The PDK used here is IHP SG13G2 with a modified .lib file: the timing, capacitance and power values were changed, while the .lef, .gds and wire RC files are unchanged. All results below are for the modified .lib, and differ from what the original PDK gives.

**config.mk**
```make
export PLATFORM = ihp-sg13g2
export DESIGN_NAME = commit_monitor
export DESIGN_NICKNAME = d
export VERILOG_FILES = /design/src/rtl/commit_mon_pkg.sv /design/src/rtl/commit_prefix_count.sv /design/src/rtl/commit_monitor.sv
export SDC_FILE = /design/constraint.sdc
export NUM_CORES = 1
export LEC_CHECK = 0
export CORE_ASPECT_RATIO = 1.4
export CORE_MARGIN = 22
export CORE_UTILIZATION = 55
export DETAILED_ROUTE_END_ITERATION = 6
export DONT_BUFFER_PORTS = 1
export LIB_FILES = /design/modified/sg13g2_stdcell_typ_1p20V_25C.lib
export PLACE_DENSITY = 0.72
export SLEW_MARGIN = 20
export SYNTH_ARGS = -nofsm -noshare
export SYNTH_HDL_FRONTEND = slang
export SYNTH_HIERARCHICAL = 1
export SYNTH_SLANG_ARGS = --single-unit
```
**constraint.sdc**
```tcl
create_clock -name clk -period 2.15 [get_ports clk]
set_input_delay 0.215 -clock clk [delete_from_list [all_inputs] [get_ports clk]]
set_output_delay 0.215 -clock clk [all_outputs]
set_load 0.005 [all_outputs]
```
**src/rtl/commit_mon_pkg.sv**
```systemverilog
// commit_mon_pkg: state encoding and small helpers shared by the commit monitor blocks
package commit_mon_pkg;

    localparam int MAX_CHANNELS = 8;
    localparam int SLOT_CNT_W   = 4;

    typedef enum logic [1:0] {
        RUN,
        HALT_PEND,
        HALTED,
        TIMED_OUT
    } cm_state_e;

    // Counts the set bits among the lowest `width` positions of `bits`.
    function automatic logic [SLOT_CNT_W-1:0] popcount(input logic [MAX_CHANNELS-1:0] bits, input int width);
        logic [SLOT_CNT_W-1:0] n;
        n = '0;
        for (int i = 0; i < MAX_CHANNELS; i++)
            if (i < width) n = n + SLOT_CNT_W'(bits[i]);
        return n;
    endfunction

    function automatic int cnt_width(input int limit);
        return (limit <= 2) ? 1 : $clog2(limit);
    endfunction

endpackage

```
**src/rtl/commit_prefix_count.sv**
```systemverilog
// commit_prefix_count: per-slot exclusive count of valid lower slots, plus the group total
module commit_prefix_count
    import commit_mon_pkg::*;
#(
    parameter int CHANNELS = 2
) (
    input  logic [CHANNELS-1:0]            valid,
    output logic [CHANNELS*SLOT_CNT_W-1:0] prefix,
    output logic [SLOT_CNT_W-1:0]          total
);

    logic [MAX_CHANNELS-1:0] bits;

    assign bits  = MAX_CHANNELS'(valid);
    assign total = popcount(bits, CHANNELS);

    for (genvar i = 0; i < CHANNELS; i++) begin : g_slot
        assign prefix[i*SLOT_CNT_W +: SLOT_CNT_W] = popcount(bits, i);
    end

endmodule

```
**src/rtl/commit_monitor.sv**
```systemverilog
// commit_monitor: numbers retiring instructions, detects the self-loop halt idiom,
// and flags commit stalls and malformed commit groups.
module commit_monitor
    import commit_mon_pkg::*;
#(
    parameter int CHANNELS   = 2,
    parameter int XLEN       = 32,
    parameter int ORDER_W    = 64,
    parameter int HALT_DELAY = 2,
    parameter int TIMEOUT    = 100000
) (
    input  logic                        clk,
    input  logic                        rst,
    input  logic [CHANNELS-1:0]         commit_valid,
    input  logic [CHANNELS*XLEN-1:0]    commit_pc_rdata,
    input  logic [CHANNELS*XLEN-1:0]    commit_pc_wdata,
    output logic [CHANNELS*ORDER_W-1:0] commit_order,
    output logic [ORDER_W-1:0]          order_count,
    output logic                        halt,
    output logic                        timeout,
    output logic                        order_error
);

    localparam int IDLE_W  = cnt_width(TIMEOUT);
    localparam int DELAY_W = cnt_width(HALT_DELAY);
    localparam logic [IDLE_W-1:0]  IDLE_LAST  = IDLE_W'(TIMEOUT - 1);
    localparam logic [DELAY_W-1:0] DELAY_LOAD = DELAY_W'(HALT_DELAY - 1);

    cm_state_e                      state, state_next;
    logic [IDLE_W-1:0]              idle_cnt, idle_next;
    logic [DELAY_W-1:0]             delay_cnt, delay_next;
    logic [ORDER_W-1:0]             order_next;
    logic [CHANNELS*SLOT_CNT_W-1:0] prefix;
    logic [SLOT_CNT_W-1:0]          total;
    logic [CHANNELS:0]              valid_ext;
    logic                           any_commit, contiguous, detect, counting, error_next;

    commit_prefix_count #(.CHANNELS(CHANNELS)) u_prefix (
        .valid  (commit_valid),
        .prefix (prefix),
        .total  (total)
    );

    for (genvar i = 0; i < CHANNELS; i++) begin : g_order
        assign commit_order[i*ORDER_W +: ORDER_W] = order_count + ORDER_W'(prefix[i*SLOT_CNT_W +: SLOT_CNT_W]);
    end

    // A legal group is a run of ones from slot 0, so adding one leaves a single set bit.
    assign valid_ext  = {1'b0, commit_valid};
    assign contiguous = (valid_ext & (valid_ext + (CHANNELS+1)'(1))) == '0;
    assign any_commit = |commit_valid;
    assign counting   = (state == RUN) || (state == HALT_PEND);
    assign order_next = counting ? order_count + ORDER_W'(total) : order_count;
    assign error_next = order_error | (counting & ~contiguous);

    always_comb begin
        detect = 1'b0;
        for (int i = 0; i < CHANNELS; i++)
            detect = detect | (commit_valid[i] &&
                     (commit_pc_rdata[i*XLEN +: XLEN] == commit_pc_wdata[i*XLEN +: XLEN]));
    end

    always_comb begin
        state_next = state;
        idle_next  = idle_cnt;
        delay_next = delay_cnt;
        case (state)
            RUN: begin
                idle_next  = any_commit ? '0 : idle_cnt + IDLE_W'(1);
                delay_next = detect ? DELAY_LOAD : delay_cnt;
                if (detect)
                    state_next = HALT_PEND;
                else if (!any_commit && idle_cnt == IDLE_LAST)
                    state_next = TIMED_OUT;
            end
            HALT_PEND: begin
                delay_next = (delay_cnt == '0) ? delay_cnt : delay_cnt - DELAY_W'(1);
                if (delay_cnt == '0)
                    state_next = HALTED;
            end
            default: ;
        endcase
    end

    always_ff @(posedge clk or negedge rst) begin
        if (!rst) begin
            state       <= RUN;
            idle_cnt    <= '0;
            delay_cnt   <= '0;
            order_count <= '0;
            order_error <= 1'b0;
            halt        <= 1'b0;
            timeout     <= 1'b0;
        end else begin
            state       <= state_next;
            idle_cnt    <= idle_next;
            delay_cnt   <= delay_next;
            order_count <= order_next;
            order_error <= error_next;
            halt        <= state_next == HALTED;
            timeout     <= state_next == TIMED_OUT;
        end
    end

endmodule

```
**ihp-sg13g2_excerpts/config.mk**
```make
# Excerpt of ihp-sg13g2/config.mk
# A value set with ?= is a default, which the design's own settings replace.
export DONT_USE_CELLS += \
sg13g2_lgcp_1 \
sg13g2_sighold \
sg13g2_slgcp_1 \
sg13g2_dfrbp_2
export IO_PLACER_V ?= Metal2
export IO_PLACER_H ?= Metal3
export MIN_ROUTING_LAYER    ?= Metal2
export MAX_ROUTING_LAYER    ?= Metal5
```
**ihp-sg13g2_excerpts/tech.lef**
```lef
# Excerpt of ihp-sg13g2/lef/sg13g2_tech.lef
LAYER Metal1
  TYPE ROUTING ;
  DIRECTION HORIZONTAL ;
  PITCH 0.42 ;
  WIDTH 0.16 ;
END Metal1
LAYER Metal2
  TYPE ROUTING ;
  DIRECTION VERTICAL ;
  PITCH 0.48 ;
  WIDTH 0.20 ;
END Metal2
LAYER Metal3
  TYPE ROUTING ;
  DIRECTION HORIZONTAL ;
  PITCH 0.42 ;
  WIDTH 0.20 ;
END Metal3
LAYER Metal4
  TYPE ROUTING ;
  DIRECTION VERTICAL ;
  PITCH 0.48 ;
  WIDTH 0.20 ;
END Metal4
LAYER Metal5
  TYPE ROUTING ;
  DIRECTION HORIZONTAL ;
  PITCH 0.42 ;
  WIDTH 0.20 ;
END Metal5
# Excerpt of ihp-sg13g2/lef/sg13g2_stdcell.lef
SITE CoreSite
  CLASS CORE ;
  SIZE 0.48 BY 3.78 ;
END CoreSite
```
**ihp-sg13g2_excerpts/setRC.tcl**
```tcl
# Excerpt of ihp-sg13g2/setRC.tcl
# Resistance in kohm and capacitance in pF, per um of wire. Final timing uses extracted values instead.
set_layer_rc -layer Metal2 -resistance 2.53519E-03 -capacitance 1.69121E-04
set_layer_rc -layer Metal3 -resistance 1.54329E-03 -capacitance 1.82832E-04
set_layer_rc -layer Metal4 -resistance 6.31424E-04 -capacitance 1.66454E-04
set_layer_rc -layer Metal5 -resistance 6.84051E-04 -capacitance 8.57431E-05
set_wire_rc -signal -resistance 2.07259E-03 -capacitance 1.73072E-04
set_wire_rc -clock -resistance 2.48603E-03 -capacitance 1.44812E-04
```
**ihp-sg13g2_excerpts/modified/cells.lib**
```liberty
/* modified .lib: these are not the original PDK's values */
/* Excerpt of the modified library that the flow read. Cells: for some kinds of gate, the type with
   the most total area after synthesis of run 1. It also covers part of the worst setup path after
   layout of run 1. Delay tables are given for some arcs of that path, cut to the rows and columns
   near its slews and loads. Where several tables fit an arc's edges, the slowest sets its delay;
   tables that set no delay on this path are left out. The other tables are samples, cut to their
   first index points. Everything else is left out. */
/* /design/modified/sg13g2_stdcell_typ_1p20V_25C.lib (modified) */
library (sg13g2_stdcell_typ_1p20V_25C) {
  delay_model : table_lookup;
  capacitive_load_unit (1,pf);
  leakage_power_unit : "1pW";
  time_unit : "1ns";
  voltage_unit : "1V";
  nom_voltage : 1.2;
  power_lut_template (POWER_7x7ds1) {
    variable_1 : input_transition_time;
    variable_2 : total_output_net_capacitance;
  }
  lu_table_template (TIMING_DELAY_7x7ds1) {
    variable_1 : input_net_transition;
    variable_2 : total_output_net_capacitance;
  }
  power_lut_template (passive_POWER_7x1ds1) {
    variable_1 : input_transition_time;
  }
  cell (sg13g2_a21oi_1) {
    area : 9.072;
    cell_leakage_power : 153.399;
    pin (Y) {
      direction : "output";
      function : "!((A1*A2)+B1)";
      timing () {
        related_pin : "A1";
        timing_sense : negative_unate;
        timing_type : combinational;
        cell_rise (TIMING_DELAY_7x7ds1) {
          index_1 ("0.0186, 0.0966, 0.174");
          index_2 ("0.001, 0.0234");
          values ( \
            "0.0539467, 0.205508", \
            "0.083545, 0.242836", \
            "0.0997471, 0.27422" \
          );
        }
      }
    }
    pin (A1) {
      direction : "input";
      capacitance : 0.00232072;
      rise_capacitance : 0.00229916;
      fall_capacitance : 0.00234228;
    }
    pin (A2) {
      direction : "input";
      capacitance : 0.00234811;
      rise_capacitance : 0.00238378;
      fall_capacitance : 0.00231243;
    }
    pin (B1) {
      direction : "input";
      capacitance : 0.00221628;
      rise_capacitance : 0.00227058;
      fall_capacitance : 0.002162;
    }
  }
  cell (sg13g2_and4_1) {
    area : 14.5152;
    cell_leakage_power : 127.604;
    pin (X) {
      direction : "output";
      function : "(A*B*C*D)";
      timing () {
        related_pin : "A";
        timing_sense : positive_unate;
        timing_type : combinational;
        cell_rise (TIMING_DELAY_7x7ds1) {
          index_1 ("0.0186, 0.0966");
          index_2 ("0.001, 0.0234, 0.039");
          values ( \
            "0.125161, 0.216315, 0.26644", \
            "0.158246, 0.250154, 0.30019" \
          );
        }
      }
    }
    pin (A) {
      direction : "input";
      capacitance : 0.00184842;
      rise_capacitance : 0.00183799;
      fall_capacitance : 0.00185885;
    }
    pin (B) {
      direction : "input";
      capacitance : 0.00194672;
      rise_capacitance : 0.0019736;
      fall_capacitance : 0.00191982;
    }
    pin (C) {
      direction : "input";
      capacitance : 0.00194313;
      rise_capacitance : 0.00197728;
      fall_capacitance : 0.00190898;
    }
    pin (D) {
      direction : "input";
      capacitance : 0.00194934;
      rise_capacitance : 0.00199085;
      fall_capacitance : 0.00190782;
    }
  }
  cell (sg13g2_buf_1) {
    area : 7.2576;
    cell_leakage_power : 158.856;
    pin (X) {
      direction : "output";
      function : "A";
    }
    pin (A) {
      direction : "input";
      capacitance : 0.00221812;
      rise_capacitance : 0.00224688;
      fall_capacitance : 0.00218937;
    }
  }
  cell (sg13g2_buf_2) {
    area : 9.072;
    pin (X) {
      direction : "output";
      function : "A";
      timing () {
        related_pin : "A";
        timing_sense : positive_unate;
        timing_type : combinational;
        cell_fall (TIMING_DELAY_7x7ds1) {
          index_1 ("0.0966, 0.174");
          index_2 ("0.001, 0.0468");
          values ( \
            "0.111928, 0.184171", \
            "0.139359, 0.213793" \
          );
        }
      }
    }
    pin (A) {
      direction : "input";
      capacitance : 0.00256687;
      rise_capacitance : 0.00260974;
      fall_capacitance : 0.00252401;
    }
  }
  cell (sg13g2_dfrbpq_1) {
    area : 48.9888;
    cell_leakage_power : 469.675;
    pin (Q) {
      direction : "output";
      function : "IQ";
    }
    pin (CLK) {
      direction : "input";
      capacitance : 0.00210496;
      rise_capacitance : 0.00225671;
      fall_capacitance : 0.00192791;
      internal_power () {
        rise_power (passive_POWER_7x1ds1) {
          index_1 ("0.0186, 0.0966");
          values ( \
            "0.00806416, 0.00778216" \
          );
        }
      }
    }
    pin (D) {
      direction : "input";
      capacitance : 0.00107891;
      rise_capacitance : 0.00107124;
      fall_capacitance : 0.00108659;
    }
    pin (RESET_B) {
      direction : "input";
      capacitance : 0.00386586;
      rise_capacitance : 0.00387341;
      fall_capacitance : 0.00385957;
    }
    ff (IQ,IQN) {
      clear : "RESET_B'";
      clocked_on : "CLK";
      next_state : "D";
    }
  }
  cell (sg13g2_dfrbpq_2) {
    area : 50.8032;
    pin (Q) {
      direction : "output";
      function : "IQ";
      timing () {
        related_pin : "CLK";
        timing_sense : non_unate;
        timing_type : rising_edge;
        cell_rise (TIMING_DELAY_7x7ds1) {
          index_1 ("0.0186, 0.0966, 0.174");
          index_2 ("0.001, 0.0468, 0.078");
          values ( \
            "0.214373, 0.306234, 0.361989", \
            "0.262436, 0.354285, 0.409998", \
            "0.295315, 0.387144, 0.442804" \
          );
        }
      }
    }
    pin (CLK) {
      direction : "input";
      capacitance : 0.00211209;
      rise_capacitance : 0.00226409;
      fall_capacitance : 0.00193474;
    }
    pin (D) {
      direction : "input";
      capacitance : 0.00108169;
      rise_capacitance : 0.00107413;
      fall_capacitance : 0.00108926;
    }
    pin (RESET_B) {
      direction : "input";
      capacitance : 0.00389935;
      rise_capacitance : 0.00390722;
      fall_capacitance : 0.00389279;
    }
    ff (IQ,IQN) {
      clear : "RESET_B'";
      clocked_on : "CLK";
      next_state : "D";
    }
  }
  cell (sg13g2_inv_1) {
    area : 5.4432;
    cell_leakage_power : 59.853;
    pin (Y) {
      direction : "output";
      function : "!(A)";
      timing () {
        related_pin : "A";
        timing_sense : negative_unate;
        timing_type : combinational;
        cell_rise (TIMING_DELAY_7x7ds1) {
          index_1 ("0.0186, 0.0966");
          index_2 ("0.001, 0.0234, 0.039");
          values ( \
            "0.01748, 0.0721624, 0.108916", \
            "0.0338584, 0.108272, 0.146491" \
          );
        }
      }
    }
    pin (A) {
      direction : "input";
      capacitance : 0.00246601;
      rise_capacitance : 0.00251051;
      fall_capacitance : 0.00242151;
    }
  }
  cell (sg13g2_mux2_1) {
    area : 18.144;
    cell_leakage_power : 357.192;
    pin (X) {
      direction : "output";
      function : "(!S*A0)+(S*A1)";
      timing () {
        related_pin : "A0";
        timing_sense : positive_unate;
        timing_type : combinational;
        cell_rise (TIMING_DELAY_7x7ds1) {
          index_1 ("0.0186, 0.0966, 0.174");
          index_2 ("0.001, 0.0234, 0.039");
          values ( \
            "0.0645429, 0.122237, 0.158501", \
            "0.0935559, 0.151521, 0.187865", \
            "0.113299, 0.171994, 0.208454" \
          );
        }
      }
    }
    pin (A0) {
      direction : "input";
      capacitance : 0.00216883;
      rise_capacitance : 0.00220195;
      fall_capacitance : 0.0021357;
    }
    pin (A1) {
      direction : "input";
      capacitance : 0.00225;
      rise_capacitance : 0.00228298;
      fall_capacitance : 0.00221701;
    }
    pin (S) {
      direction : "input";
      capacitance : 0.00393924;
      rise_capacitance : 0.00397534;
      fall_capacitance : 0.00390314;
    }
  }
  cell (sg13g2_nand4_1) {
    area : 10.8864;
    cell_leakage_power : 105.308;
    pin (Y) {
      direction : "output";
      function : "!(A*B*C*D)";
      timing () {
        related_pin : "D";
        timing_sense : negative_unate;
        timing_type : combinational;
        cell_fall (TIMING_DELAY_7x7ds1) {
          index_1 ("0.0186, 0.0966");
          index_2 ("0.001, 0.0234");
          values ( \
            "0.0895928, 0.281761", \
            "0.117498, 0.313184" \
          );
        }
      }
    }
    pin (A) {
      direction : "input";
      capacitance : 0.00241167;
      rise_capacitance : 0.00243807;
      fall_capacitance : 0.00238525;
    }
    pin (B) {
      direction : "input";
      capacitance : 0.00252869;
      rise_capacitance : 0.00260986;
      fall_capacitance : 0.0024475;
    }
    pin (C) {
      direction : "input";
      capacitance : 0.00254442;
      rise_capacitance : 0.00263627;
      fall_capacitance : 0.00245256;
    }
    pin (D) {
      direction : "input";
      capacitance : 0.00251945;
      rise_capacitance : 0.00262187;
      fall_capacitance : 0.00241703;
    }
  }
  cell (sg13g2_nor2_1) {
    area : 7.2576;
    cell_leakage_power : 95.362;
    pin (Y) {
      direction : "output";
      function : "!(A+B)";
      internal_power () {
        related_pin : "B";
        rise_power (POWER_7x7ds1) {
          index_1 ("0.0186, 0.0966, 0.174");
          index_2 ("0.001, 0.0234");
          values ( \
            "0.00266232, 0.00316028", \
            "0.00256289, 0.00285839", \
            "0.00274655, 0.00283202" \
          );
        }
      }
    }
    pin (A) {
      direction : "input";
      capacitance : 0.00328393;
      rise_capacitance : 0.00325315;
      fall_capacitance : 0.00331471;
    }
    pin (B) {
      direction : "input";
      capacitance : 0.00315258;
      rise_capacitance : 0.00323219;
      fall_capacitance : 0.00307297;
    }
  }
  cell (sg13g2_nor3_2) {
    area : 16.3296;
    pin (Y) {
      direction : "output";
      function : "!(A+B+C)";
      timing () {
        related_pin : "C";
        timing_sense : negative_unate;
        timing_type : combinational;
        cell_rise (TIMING_DELAY_7x7ds1) {
          index_1 ("0.0186, 0.0966, 0.174");
          index_2 ("0.001, 0.0468");
          values ( \
            "0.0412051, 0.225638", \
            "0.0618794, 0.251727", \
            "0.0745741, 0.278969" \
          );
        }
      }
    }
    pin (A) {
      direction : "input";
      capacitance : 0.00622047;
      rise_capacitance : 0.00614942;
      fall_capacitance : 0.00629151;
    }
    pin (B) {
      direction : "input";
      capacitance : 0.00621194;
      rise_capacitance : 0.00621016;
      fall_capacitance : 0.00621372;
    }
    pin (C) {
      direction : "input";
      capacitance : 0.0060176;
      rise_capacitance : 0.0062026;
      fall_capacitance : 0.00583258;
    }
  }
  cell (sg13g2_o21ai_1) {
    area : 9.072;
    cell_leakage_power : 195.026;
    pin (Y) {
      direction : "output";
      function : "!((A1+A2)*B1)";
      timing () {
        related_pin : "A1";
        timing_sense : negative_unate;
        timing_type : combinational;
        cell_rise (TIMING_DELAY_7x7ds1) {
          index_1 ("0.0186, 0.0966, 0.174");
          index_2 ("0.001, 0.0234, 0.039");
          values ( \
            "0.0634994, 0.212446, 0.314435", \
            "0.0905809, 0.24323, 0.345488", \
            "0.10819, 0.269577, 0.372209" \
          );
        }
      }
    }
    pin (A1) {
      direction : "input";
      capacitance : 0.00259609;
      rise_capacitance : 0.00266742;
      fall_capacitance : 0.00252477;
    }
    pin (A2) {
      direction : "input";
      capacitance : 0.00257226;
      rise_capacitance : 0.00271621;
      fall_capacitance : 0.00242832;
    }
    pin (B1) {
      direction : "input";
      capacitance : 0.00247142;
      rise_capacitance : 0.00254071;
      fall_capacitance : 0.00240212;
    }
  }
  cell (sg13g2_or2_1) {
    area : 9.072;
    cell_leakage_power : 122.938;
    pin (X) {
      direction : "output";
      function : "(A+B)";
    }
    pin (A) {
      direction : "input";
      capacitance : 0.0025675;
      rise_capacitance : 0.00255767;
      fall_capacitance : 0.00257732;
    }
    pin (B) {
      direction : "input";
      capacitance : 0.002389;
      rise_capacitance : 0.00244292;
      fall_capacitance : 0.00233508;
    }
  }
  cell (sg13g2_or2_2) {
    area : 10.8864;
    pin (X) {
      direction : "output";
      function : "(A+B)";
      timing () {
        related_pin : "B";
        timing_sense : positive_unate;
        timing_type : combinational;
        cell_fall (TIMING_DELAY_7x7ds1) {
          index_1 ("0.0186, 0.0966, 0.174");
          index_2 ("0.001, 0.0468");
          values ( \
            "0.145068, 0.244834", \
            "0.18867, 0.288747", \
            "0.224174, 0.326048" \
          );
        }
      }
    }
    pin (A) {
      direction : "input";
      capacitance : 0.00255433;
      rise_capacitance : 0.00254214;
      fall_capacitance : 0.00256653;
    }
    pin (B) {
      direction : "input";
      capacitance : 0.00237498;
      rise_capacitance : 0.00242947;
      fall_capacitance : 0.00232047;
    }
  }
  cell (sg13g2_tielo) {
    area : 7.2576;
    cell_leakage_power : 53.7986;
    pin (L_LO) {
      direction : "output";
      function : "0";
    }
  }
  cell (sg13g2_xnor2_1) {
    area : 14.5152;
    cell_leakage_power : 270.726;
    pin (Y) {
      direction : "output";
      function : "!(A^B)";
      internal_power () {
        related_pin : "B";
        rise_power (POWER_7x7ds1) {
          index_1 ("0.0186, 0.0966, 0.174");
          index_2 ("0.001, 0.0234");
          values ( \
            "0.00906831, 0.00903062", \
            "0.00868392, 0.00886364", \
            "0.00869028, 0.00887953" \
          );
        }
      }
    }
    pin (A) {
      direction : "input";
      capacitance : 0.004385;
      rise_capacitance : 0.00441088;
      fall_capacitance : 0.00435911;
    }
    pin (B) {
      direction : "input";
      capacitance : 0.00396888;
      rise_capacitance : 0.0039855;
      fall_capacitance : 0.00395227;
    }
  }
  cell (sg13g2_xor2_1) {
    area : 14.5152;
    pin (X) {
      direction : "output";
      function : "(A^B)";
      timing () {
        related_pin : "B";
        timing_sense : positive_unate;
        timing_type : combinational;
        when : "!A";
        cell_rise (TIMING_DELAY_7x7ds1) {
          index_1 ("0.0186, 0.0966, 0.174");
          index_2 ("0.001, 0.0234");
          values ( \
            "0.0771046, 0.209447", \
            "0.109361, 0.243941", \
            "0.131292, 0.26595" \
          );
        }
      }
    }
    pin (A) {
      direction : "input";
      capacitance : 0.00448131;
      rise_capacitance : 0.00453465;
      fall_capacitance : 0.00442797;
    }
    pin (B) {
      direction : "input";
      capacitance : 0.00400578;
      rise_capacitance : 0.00406908;
      fall_capacitance : 0.00394247;
    }
  }
}
```
Results with the modified .lib:
Word-level counts from Yosys, hierarchy flattened
Cells that the tools add are included.

storage, ports and cells
  bits in registers = 87
  input bits = 132
  output and inout port bits = 195
  logic and storage cells = 43

operators by class
  add/subtract/negate cells = 6
  equality and inequality tests = 7
  mux-type cells = 8
  bitwise logic cells = 5
  reductions and logical operators = 10

operators with widths
  kind                                                                    count
  64-bit by 1-bit adder with 64-bit output                                1
  64-bit by 4-bit adder with 64-bit output                                1
  32-bit equality test                                                    2
  17-bit by 1-bit adder with 17-bit output (second input constant)        1
  17-bit equality test (second input constant)                            1
  17-bit two-way mux                                                      1
  2-bit two-way mux                                                       3
  2-bit equality test (second input constant)                             2
  2-bit one-hot mux with 2 select lines                                   1
  2-bit by 1-bit adder with 3-bit output (second input constant)          1
  2-bit by 3-bit bitwise AND with 3-bit output                            1
  1-bit logical AND                                                       3
  3-bit logical NOT                                                       1
  1-bit by 1-bit adder with 2-bit output                                  1
  2-bit by 1-bit equality test with 1-bit output (second input constant)  1
  2-bit logical NOT                                                       1
  1-bit two-way mux                                                       2
  2-bit inequality test (second input constant)                           1
  1-bit OR                                                                2
  1-bit one-hot mux with 2 select lines                                   1
  2-bit AND reduction                                                     1
  2-bit nonzero test                                                      1
  2-bit OR reduction                                                      1
  1-bit bitwise AND                                                       1
  other kinds (4)                                                         4

Logic depth before layout (Yosys ltp)
Gate-level depths: netlist of run 1.

  word-level depth = 7
  gate-level depth with buffers = 11
  mapped depth without buffers = 7

Cells and area by module
The synthesis of run 1 kept the hierarchy.

modules (own cells, without submodules)
  module               times used  cells each  area an instance (um^2)  seq. area each (um^2)
  commit_monitor       1           974         13916.2                  4262.0
  commit_prefix_count  1           13          103.4                    0.0

Worst setup path after synthesis of run 1
No wires, ideal clock.

  path kind = register -> output
  start = reg order_count[13]
  end = out commit_order[119]
  arrival time = 1579 ps
  data required time = 1935 ps
  path slack = 356 ps
  stages on the path, launching flop included = 11
  buffers on the path = 4
  cell sequence = dfrbpq_1 -> buf_8 -> nand4_1 -> buf_2 -> or4_1 -> or3_1 -> buf_4 -> or2_1 -> buf_4 -> nor3_2 -> xor2_1

between the ends
  cells in the longest elaborated chain, start to end = 1

RTL lines
  element                                   RTL line              RTL
  start, declared                           commit_monitor.sv:18  output logic [ORDER_W-1:0] order_count,
  start signal, assigned                    commit_monitor.sv:98  order_count <= order_next;
  64-bit by 1-bit adder with 64-bit output  commit_monitor.sv:45  assign commit_order[i*ORDER_W +: ORDER_W] = order_count + ORDER_W'(prefix[i*SLOT_CNT_W +: SLOT_CNT_W]);
  end, declared                             commit_monitor.sv:17  output logic [CHANNELS*ORDER_W-1:0] commit_order,

Every way passes these cells.

Worst setup path in the final report of run 1
  start = reg order_count[13]
  end = out commit_order[111]

Same word-level chain as after synthesis.

Use of the excerpt's cells after synthesis of run 1
instances and area
  cell              count  area (um^2)
  dfrbpq_1          87     4262.0
  xnor2_1           139    2017.6
  xor2_1            116    1683.8
  nor2_1            113    820.1
  nand4_1           55     598.8
  buf_1             49     355.6
  buf_2             37     335.7
  o21ai_1           33     299.4
  a21oi_1           24     217.7
  and4_1            12     174.2
  inv_1             23     125.2
  or2_1             12     108.9
  nor3_2            4      65.3
  mux2_1            1      18.1
  tielo             1      7.3
  other types (19)  281    2930.0
  total             987    14019.6

Slew, load and delay along the final worst setup path of run 1
Loads are pin plus wire capacitance. Wire resistance can move a delay away from a plain table lookup.

start of the path
  path kind = register -> output
  clock arrival at the launching flip-flop = 0.3434 ns

arc by arc
  cell      timing arc  edge in and out  wire delay to the input (ns)  input slew (ns)  load capacitance (pF)  arc delay (ns)
  dfrbpq_2  CLK->Q      rise->rise       0.0000                        0.0339           0.0247                 0.2711
  nand4_1   D->Y        rise->fall       0.0002                        0.0789           0.0114                 0.2012
  buf_2     A->X        fall->fall       0.0002                        0.1697           0.0190                 0.1668
  or4_1     D->X        fall->fall       0.0006                        0.0522           0.0084                 0.2291
  or3_1     C->X        fall->fall       0.0001                        0.0745           0.0093                 0.2046
  or2_2     B->X        fall->fall       0.0001                        0.0675           0.0235                 0.2214
  buf_4     A->X        fall->fall       0.0001                        0.0795           0.0213                 0.1216
  nor3_2    C->Y        fall->rise       0.0006                        0.0368           0.0048                 0.0614
  xor2_1    B->X        rise->rise       0.0000                        0.0689           0.0135                 0.1723

end of the path
  arrival time = 1.9951 ns
  data required time = 1.9350 ns
  path slack = -0.0601 ns

Results with the modified .lib:
==> results of run 1 <==
## metrics by stage
stage,util (%),setup WS [ns]
after floorplan,-,0.356
after global routing,61.9,-0.214
after detailed placement,54.8,0.123
after global placement,54.8,0.190
after CTS,59.7,-0.0335
final,61.9,-0.0601
## kinds of logic after synthesis
family / after synthesis
compound gates: 70
xor+xnor: 255
buf+inv: 138
flops: 87
mux: 1
other cells: 1
simple gates: 435
## routing by layer
metal	vias to the layer above	GRT usage, %
Metal3	443	19.0
Metal1	3496	-
Metal2	3596	32.0
Metal5	-	0
Metal4	4	1.31
## power by group
group | internal, mW | switching (mW) | total (mW)
Combinational | 0.0869 | 0.104 | 0.191
Sequential | 1.58 | 0.00318 | 1.58
Clock | 0.897 | 0.503 | 1.40
Total | 2.56 | 0.610 | 3.17
## cell type report
cell class | count | share of cell area [%]
Multi-Input combinational cell | 761 | 55.4
Timing Repair Buffer | 186 | 10.2
Clock buffer | 26 | 5.29
Tie cell | 9 | 0.424
Inverter | 23 | 0.813
Sequential cell | 87 | 27.9
## layout by cell type (no fill, tap or decap), types with 10 or more instances in the layout
cell / count
sg13g2_buf_1: 155
sg13g2_dfrbpq_1: 68
sg13g2_nor2_1: 105
sg13g2_nor4_2: 11
sg13g2_nand4_1: 55
sg13g2_xnor2_1: 139
sg13g2_nand2_1: 76
sg13g2_xor2_1: 116
sg13g2_nor3_2: 10
sg13g2_inv_1: 23
sg13g2_o21ai_1: 33
sg13g2_and2_1: 12
sg13g2_nand2b_1: 16
sg13g2_nand3_1: 30
sg13g2_dfrbpq_2: 19
sg13g2_buf_2: 24
sg13g2_nor3_1: 43
sg13g2_buf_16: 16
sg13g2_nor4_1: 10
sg13g2_or2_1: 10
sg13g2_a21oi_1: 24
## worst paths after layout
path	from	end	slack [ns]	cells after the start
max	order_count[13]$_DFFE_PN0P_	commit_order[111]	-0.06	8
min	rst	idle_cnt[16]$_DFFE_PN0P_	0.002	0
max reg2reg	order_count[19]$_DFFE_PN0P_	order_count[57]$_DFFE_PN0P_	0.24	11
min reg2reg	delay_cnt$_DFFE_PN0P_	delay_cnt$_DFFE_PN0P_	0.36	2
max in group asynchronous	rst	order_count[41]$_DFFE_PN0P_	2.10	0
min in group clk	commit_valid[1]	order_count[0]$_DFFE_PN0P_	0.10	3
## critical path, stage by stage (launching register included)
cell             delay, ns
sg13g2_dfrbpq_2       0.27
sg13g2_nand4_1        0.20
sg13g2_buf_2          0.17
sg13g2_or4_1          0.23
sg13g2_or3_1          0.20
sg13g2_or2_2          0.22
sg13g2_buf_4          0.12
sg13g2_nor3_2         0.06
sg13g2_xor2_1         0.17
## timing repair
action / CTS / global route
endpoints found under the setup margin: 34 / 44
setup buffers: 36 / 37
endpoints found under the hold margin: 1 / 0
hold buffers: 2 / 0
resized for setup: 26 / 58
pin swaps: 19 / 35
## flip-flops by register name (all words and copies together), names as in the netlist
signal       count
order_count     64
idle_cnt        17
state            2
delay_cnt        1
halt             1
order_error      1
timeout          1
==> impl_metrics.yaml, run 1 <==
min_path:
  worstHoldPathType: "in -> async"
clocking:
  clk_pin_slew_ns: 0.03
  max-clock-path-buffers: 2
  clock_tree.root_cell: "sg13g2_buf_8"
  cts-buffers-inserted: 17
  cts_max_level: 4
  tritoncts: "done"
  cts_sinks: 87
  worst_skew_pair.late_latency_ns: 0.35
detailed_routing:
  drt_total_wl_um: 41300
  dr.max_layer_used: "Metal5"
  drc_errors: 0
  postRouteAntennaNets: 0
  wl_metal2_um: 19600
  drt-pass1-iter-count: 5
  routed_wire_length_per_instance_um: 37.8
  dr_wl_metal4_um: 3760
  drt_iter0_markers: 715
  detailroute.via_count: 7539
  routed_via_density: 6.90
  wl_metal3_um: 18000
setup_path:
  critical_path.endpoint_type: "output pin"
  critPathMaxFanout: 5
  critical_path.startpoint_type: "register"
  cp_data_required_time_ns: 1.93
  critical_path_class: "reg -> out"
  crit_arrival_ns: 2.00
floorplanning:
  ioPinCount: 327
  rows: 49
  die_height_um: 233
  core_area_um2: 24900
  tapcell.inserted: 0
  design.die.area_um2: 41700
  floorplan.die.width_um: 179
  effective_utilization_at_floorplan_pct: 56.3
sta:
  setup_viol_count_final: 6
  grt_setup_unrepaired: "yes"
  finClkSkew_ns: 0.00685
  summed_negative_setup_slack_over_all_endpoints_ns: -0.222
  fin_hold_ws_ns: 0.00237
  fraction_of_the_cycle_the_final_worst_path_needs_pct: 103
  max_slew.worst_pin.slew_ns: 1.05
  layout_min_cycle_time_ns: 2.21
  timing.final.ws_setup_ns: -0.0601
  fmaxAchievable_mhz: 452
  pins_over_their_fanout_limit: 1
  relSlewSlack_pct: 58.1
  timing.final.hold_violations: 0
  final_max_slew_viol_count: 0
cells_and_area:
  filler_cells_inserted: 1308
  postLayoutCellArea_um2: 15400
  final-instance-count-excl-fill: 1092
  proportion_of_layout_cells_with_a_drive_suffix_above_1_pct: 11.1
  area_delta_synth_final_pct: 9.87
  final-seq-area_um2: 4300
  n_antenna_cell: 0
  multi_input_comb_area_um2: 8530
  finalNetCount: 1217
synth:
  mappedNetlistArea_um2: 14000
  synthCells: 987
  synth.largest_area_cell: "sg13g2_dfrbpq_1"
  seq_area_frac_synth_pct: 30.4
  dominantRegCellSynth: "sg13g2_dfrbpq_1"
  synthXorXnorAreaFrac_pct: 26.4
  synth.mux.area_fraction_pct: 0.129
  synthTopCellsByArea: "sg13g2_dfrbpq_1 (30%), sg13g2_xnor2_1 (14%), sg13g2_xor2_1 (12%)"
  ys_seq_elements: 87
  synth_cell_types: 34
  avgSynthCellArea_um2: 14.2
  synth_comb_area_leader: "simple AND/OR/NAND/NOR gates"
  post-synth-top-count-cell: "sg13g2_xnor2_1"
  yosys_warnings: 4
  synthDominantCellAreaShare_pct: 30.4
  synth.cells.most_frequent: "sg13g2_xnor2_1 (139), sg13g2_xor2_1 (116), sg13g2_nor2_1 (113)"
  yosys.area_share.simple_pct: 28.4
  synthesized_area_fraction_occupied_by_ao_oa_aoi_and_oai_cells_pct: 4.83
status:
  run_status: "finished, violations left"
  violations_in_the_final_reports: "max-fanout violations, negative setup slack"
power:
  total_leakage_power_nw: 687
  worst_supply_voltage_drop_on_vdd_v: 0.0119
  cellPowerDensity_nw_per_um2: 206
  post-layout-total-power_mw: 3.17
placed_design:
  placed_cells: 991
  placedInstanceArea_um2: 13600
  hpwl_um: 32900
  portBuffers: 0
  globalplace.congestion: 0.691
global_routing:
  via_count_of_the_first_global_routing_pass: 7087
  gr-usage-all-layers_pct: 12.7
  grt_max_degree: 88
  grt_pass1_wl_um: 57200
  antenna_found_initial: 0
  globalRouteOverflowTotal: 0
flow_run:
  maxCapViolCount: 0
No activity file was read; power rests on OpenSTA's default activity.
==> inputs of run 2 (changes only) <==
--- a/config.mk
+++ b/config.mk
@@ -12,6 +12,7 @@
 export DONT_BUFFER_PORTS = 1
 export LIB_FILES = /design/modified/sg13g2_stdcell_typ_1p20V_25C.lib
 export PLACE_DENSITY = 0.72
+export REMOVE_ABC_BUFFERS = 1
 export SLEW_MARGIN = 20
 export SYNTH_ARGS = -nofsm -noshare
 export SYNTH_HDL_FRONTEND = slang
Results with the modified .lib:
==> run 2 against run 1 <==
The flow still finishes with violations (max-fanout violations, negative setup slack); clock-buffer cell count stayed put; via count is 4.6% lower; power is 0.28% lower; utilization is 1.5 points lower; register-to-register slack better by 0.07 ns; clock power hardly changed; largest cell class unchanged.
==> impl_metrics.yaml, run 2 (same netlist as run 1, synthesis figures left out) <==
cells_and_area:
  most_common_cell_after_layout_fill_and_taps_aside: "sg13g2_xnor2_1"
  final-instance-count-excl-fill: 1051
  n_antenna_cell: 0
  finalNetCount: 1176
  proportion_of_layout_cells_with_a_drive_suffix_above_1_pct: 10.1
  biggestRegsByFlops: "order_count: 64 flops, idle_cnt: 17 flops, state: 2 flops"
  area_delta_synth_final_pct: 7.16
  final_cell_mix: "sg13g2_xnor2_1 (139), sg13g2_buf_1 (123), sg13g2_xor2_1 (116)"
  filler_cells_inserted: 1323
  largest_register_ffs: 64
  regMostFlops: "order_count"
placed_design:
  placed_cells: 975
  place_worst_setup_slack_ns: 0.237
  portBuffers: 0
  globalplace.congestion: 0.655
  hpwl_um: 31500
clocking:
  cts_max_level: 4
  clock_tree.root_cell: "sg13g2_buf_8"
  cts_sinks: 87
  clk_pin_slew_ns: 0.03
  max-clock-path-buffers: 2
  tritoncts: "done"
  cts-buffers-inserted: 17
  worst_skew_pair.late_latency_ns: 0.35
detailed_routing:
  dr_wl_metal4_um: 2840
  routed_wire_length_per_instance_um: 37.4
  drc_errors: 0
  postRouteAntennaNets: 0
  drt-pass1-iter-count: 5
  wl_metal3_um: 16500
  drt_total_wl_um: 39300
  wl_metal2_um: 19900
  detailroute.via_count: 7194
  drt_iter0_markers: 677
  routed_via_density: 6.84
setup_path:
  critical_path.n_buffers_inverters: 0
  timing.critical_path.slowest_stage_cell: "sg13g2_or4_1"
  critPathMaxStageDelay_ns: 0.32
  crit_arrival_ns: 1.95
  critical_path.endpoint_type: "output pin"
  critical_path_class: "reg -> out"
  worstPathCellList: "nand4_1 > or4_1 > or3_1 > or2_2 > nor3_2 > xor2_1"
  cp_data_required_time_ns: 1.93
  critPathMaxFanout: 6
  critical_path.top_delay_family: "simple AND/OR/NAND/NOR gates"
  critical_path.startpoint_type: "register"
floorplanning:
  effective_utilization_at_floorplan_pct: 56.3
  floorplan.die.width_um: 179
  die_height_um: 233
  design.die.area_um2: 41700
  core_area_um2: 24900
  ioPinCount: 327
  rows: 49
  tapcell.inserted: 0
global_routing:
  grt_pass1_wl_um: 54400
  grt_max_degree: 88
  gr-usage-all-layers_pct: 12.1
  globalRouteOverflowTotal: 0
  via_count_of_the_first_global_routing_pass: 6718
  antenna_found_initial: 0
sta:
  timing.final.ws_setup_ns: -0.0169
  finClkSkew_ns: 0.00527
  fraction_of_the_cycle_the_final_worst_path_needs_pct: 101
  grt_setup_unrepaired: "yes"
  setup_viol_count_final: 1
  timing.final.hold_violations: 0
  layout_min_cycle_time_ns: 2.17
  final_max_slew_viol_count: 0
  fmaxAchievable_mhz: 461
  relSlewSlack_pct: 57.3
  pins_over_their_fanout_limit: 1
  fin_hold_ws_ns: 0.0106
  max_slew.worst_pin.slew_ns: 1.07
power:
  post-layout-total-power_mw: 3.16
  total_leakage_power_nw: 703
  cellPowerDensity_nw_per_um2: 211
  worst_supply_voltage_drop_on_vdd_v: 0.00715
min_path:
  worstHoldPathType: "in -> async"
flow_run:
  maxCapViolCount: 0
status:
  run_status: "finished, violations left"
  violations_in_the_final_reports: "max-fanout violations, negative setup slack"
## run 2: changes by cell type in the layout (fill, tap and decap cells not counted), moves of 2 or more
cell / change
sg13g2_buf_1: -32
sg13g2_buf_2: -9
sg13g2_buf_8: -5
sg13g2_buf_4: +4
sg13g2_dfrbpq_1: +2
sg13g2_dfrbpq_2: -2
sg13g2_nand2b_1: -2
sg13g2_nand2b_2: +2
sg13g2_nor2_1: +2
sg13g2_nor2_2: -2
sg13g2_nor4_1: +2
sg13g2_nor4_2: -2
## run 2: stage by stage
| step | TNS (ns) | cell area, µm² | util [%] |
|---|---|---|---|
| CTS | 0 | 14500 | 58.3 |
| global placement | 0 | 13500 | 54.3 |
| global route | -1.21 | 15000 | 60.3 |
| detailed placement | 0 | 13500 | 54.3 |
| floorplan | 0 | 12800 | - |
| finish | -0.0169 | 15000 | 60.3 |
## run 2: what timing repair did
| item | in CTS | in global routing |
|---|---|---|
| endpoints found under the setup margin | 31 | 44 |
| hold buffers | 2 | 1 |
| setup buffers | 9 | 38 |
| gates resized for setup | 19 | 58 |
| pin swaps | 6 | 27 |
| hold endpoints to repair | 1 | 6 |
## run 2: worst paths after layout
check | from | to | slack, ns | depth (start not counted)
worst max-delay path | order_count[19]$_DFFE_PN0P_ | commit_order[119] | -0.02 | 6
worst min-delay path | rst | idle_cnt[4]$_DFFE_PN0P_ | 0.01 | 0
worst max register to register | order_count[25]$_DFFE_PN0P_ | order_count[55]$_DFFE_PN0P_ | 0.31 | 9
worst min register to register | delay_cnt$_DFFE_PN0P_ | delay_cnt$_DFFE_PN0P_ | 0.37 | 2
max in group asynchronous | rst | idle_cnt[16]$_DFFE_PN0P_ | 1.54 | 1
min in group clk | commit_valid[1] | order_count[0]$_DFFE_PN0P_ | 0.08 | 3
## run 2: layout make-up
type                            count  area (µm²)  share of cell area [%]
Inverter                           23         125                   0.833
Timing Repair Buffer              145        1210                    8.06
Clock buffer                       26         815                    5.42
Tie cell                            9        65.3                   0.435
Multi-Input combinational cell    761        8510                    56.7
Sequential cell                    87        4290                    28.6
## run 2: power breakdown
group          internal [mW]  total, mW  switching, mW
logic                 0.0909      0.195          0.104
registers               1.58       1.58        0.00295
clock network          0.897       1.39          0.490
## run 2: layer usage
metal   global-route usage (%)  part of all wire, %  up-vias
Metal2                    31.7                   51     3401
Metal4                   0.485                  7.2        2
Metal1                       -                    -     3411
Metal3                    17.7                   42      380
Metal5                       0                0.074        -
==> inputs of run 3 (changes only) <==
--- a/config.mk
+++ b/config.mk
@@ -13,6 +13,7 @@
 export LIB_FILES = /design/modified/sg13g2_stdcell_typ_1p20V_25C.lib
 export PLACE_DENSITY = 0.72
 export REMOVE_ABC_BUFFERS = 1
+export SETUP_SLACK_MARGIN = 0.05
 export SLEW_MARGIN = 20
 export SYNTH_ARGS = -nofsm -noshare
 export SYNTH_HDL_FRONTEND = slang
Results with the modified .lib:
==> run 3 against run 2 <==
The flow finishes with violations (max-fanout violations); power down 0.11%; non-clock buffer count up 21; first-iteration DRC count up 0.59%; utilization up 1.2 points; combinational power about the same; via count up 0.31%; register-to-register slack better by 0.05 ns; hold slack worse by 0.0038 ns; largest power group unchanged.
==> impl_metrics.yaml, run 3 (same netlist as run 1, synthesis figures left out) <==
cells_and_area:
  finalNetCount: 1197
  final_cell_mix: "sg13g2_xnor2_1 (139), sg13g2_buf_1 (132), sg13g2_xor2_1 (116)"
  final-instance-count-excl-fill: 1072
  layout_utilization_pct: 61.6
  n_antenna_cell: 0
  filler_cells_inserted: 1296
  area_delta_synth_final_pct: 9.32
  biggestRegsByFlops: "order_count: 64 flops, idle_cnt: 17 flops, state: 2 flops"
  most_common_cell_after_layout_fill_and_taps_aside: "sg13g2_xnor2_1"
  proportion_of_layout_cells_with_a_drive_suffix_above_1_pct: 12.6
  largest_register_ffs: 64
  regMostFlops: "order_count"
clocking:
  cts-buffers-inserted: 17
  cts_max_level: 4
  worst_skew_pair.late_latency_ns: 0.35
  clk_pin_slew_ns: 0.03
  max-clock-path-buffers: 2
  cts_sinks: 87
  tritoncts: "done"
  clock_tree.root_cell: "sg13g2_buf_8"
placed_design:
  portBuffers: 0
  placed_cells: 975
  hpwl_um: 31500
  globalplace.congestion: 0.655
sta:
  timing.final.hold_violations: 0
  grt_setup_unrepaired: "yes"
  finClkSkew_ns: 0.00529
  fraction_of_the_cycle_the_final_worst_path_needs_pct: 98.5
  fmaxAchievable_mhz: 472
  final_max_slew_viol_count: 0
  setup_viol_count_final: 0
  pins_over_their_fanout_limit: 1
  max_slew.worst_pin.slew_ns: 1.07
  layout_min_cycle_time_ns: 2.12
  relSlewSlack_pct: 57.3
  fin_hold_ws_ns: 0.00682
detailed_routing:
  routed_via_density: 6.73
  wl_metal3_um: 16400
  drt_total_wl_um: 39500
  detailroute.via_count: 7216
  dr_wl_metal4_um: 2880
  routed_wire_length_per_instance_um: 36.8
  drt-pass1-iter-count: 5
  postRouteAntennaNets: 0
  wl_metal2_um: 20200
  drt_iter0_markers: 681
  drc_errors: 0
power:
  total_leakage_power_nw: 696
  cellPowerDensity_nw_per_um2: 206
  worst_supply_voltage_drop_on_vdd_v: 0.00460
setup_path:
  cp_data_required_time_ns: 1.93
  timing.critical_path.slowest_stage_cell: "sg13g2_or4_1"
  timing.reg2reg.setup_slack_ns: 0.36
  critical_path_class: "reg -> out"
  crit_arrival_ns: 1.90
  critical_path.startpoint_type: "register"
  critical_path.top_delay_family: "simple AND/OR/NAND/NOR gates"
  critical_path.endpoint_type: "output pin"
  critPathMaxStageDelay_ns: 0.33
  critical_path.n_buffers_inverters: 1
  critPathMaxFanout: 6
  worstPathCellList: "nand4_1 > or4_1 > or3_1 > buf_2 > or2_1 > nor2_1 > xor2_1"
status:
  violations_in_the_final_reports: "max-fanout violations"
  run_status: "finished, violations left"
global_routing:
  globalRouteOverflowTotal: 0
  via_count_of_the_first_global_routing_pass: 6810
  antenna_found_initial: 0
  gr-usage-all-layers_pct: 12.2
  grt_pass1_wl_um: 54900
  grt_max_degree: 88
flow_run:
  maxCapViolCount: 0
floorplanning:
  floorplan.die.width_um: 179
  core_area_um2: 24900
  tapcell.inserted: 0
  die_height_um: 233
  rows: 49
  effective_utilization_at_floorplan_pct: 56.3
  design.die.area_um2: 41700
  ioPinCount: 327
min_path:
  worstHoldPathType: "in -> async"
run 3: cell types whose count changed in the layout (fill, tap and decap cells not counted), sizes merged:
cell	before	now
buf	168	189
run 3: per-stage QoR:
| step | TNS [ns] | area (µm²) | worst slack (ns) | total power, mW |
|---|---|---|---|---|
| detailed placement | 0 | 13500 | 0.237 | 1.76 |
| global placement | 0 | 13500 | 0.274 | 1.76 |
| global route | -0.453 | 15300 | -0.0719 | 3.25 |
| CTS | 0 | 14600 | 0.0240 | 3.14 |
| floorplan | 0 | 12800 | 0.127 | 1.73 |
| finish | 0 | 15300 | 0.0333 | 3.16 |
run 3: path summary, 6_finish.rpt:
check / startpoint / to / depth (start not counted)
worst max register to register: order_count[42]$_DFFE_PN0P_ / order_count[57]$_DFFE_PN0P_ / 9
worst max-delay path: order_count[15]$_DFFE_PN0P_ / commit_order[102] / 7
min in group clk: commit_valid[1] / order_count[0]$_DFFE_PN0P_ / 3
worst min-delay path: rst / halt$_DFF_PN0_ / 0
max in group asynchronous: rst / idle_cnt[16]$_DFFE_PN0P_ / 1
worst min register to register: delay_cnt$_DFFE_PN0P_ / delay_cnt$_DFFE_PN0P_ / 2
run 3: worst register-to-register path, stage by stage, from the launching register on:
cell and delay [ns]:
sg13g2_dfrbpq_1 0.24, sg13g2_and4_2 0.26, sg13g2_and3_2 0.24, sg13g2_buf_8 0.13, sg13g2_and3_2 0.15, sg13g2_nand4_1 0.18
sg13g2_buf_1 0.14, sg13g2_buf_1 0.09, sg13g2_nand2b_1 0.09, sg13g2_a21oi_1 0.10
run 3: area by class of cell:
class	instances	area [µm²]	area share [%]
multi-input cells	761	8550	55.8
flip-flops and latches	87	4310	28.1
repair buffers	166	1460	9.52
clock buffers	26	815	5.32
inverters	23	125	0.817
tie cells	9	65.3	0.426
run 3: power breakdown:
part / total [mW] / internal, mW / switching [mW]
clock network: 1.38 / 0.897 / 0.485
logic: 0.196 / 0.0919 / 0.104
registers: 1.58 / 1.58 / 0.00294
run 3: metal layers:
layer	global-route usage (%)	part of all wire (%)
Metal5	0	0.14
Metal4	0.528	7.3
Metal3	17.8	41
Metal2	31.9	51
run 3: timing repair:
| action | 4_1_cts | 5_1_grt |
|---|---|---|
| pin swaps | 16 | 38 |
| setup endpoints to repair | 35 | 49 |
| hold buffers | 2 | 1 |
| setup buffers | 21 | 48 |
| endpoints found under the hold margin | 1 | 7 |
| gates resized for setup | 34 | 73 |
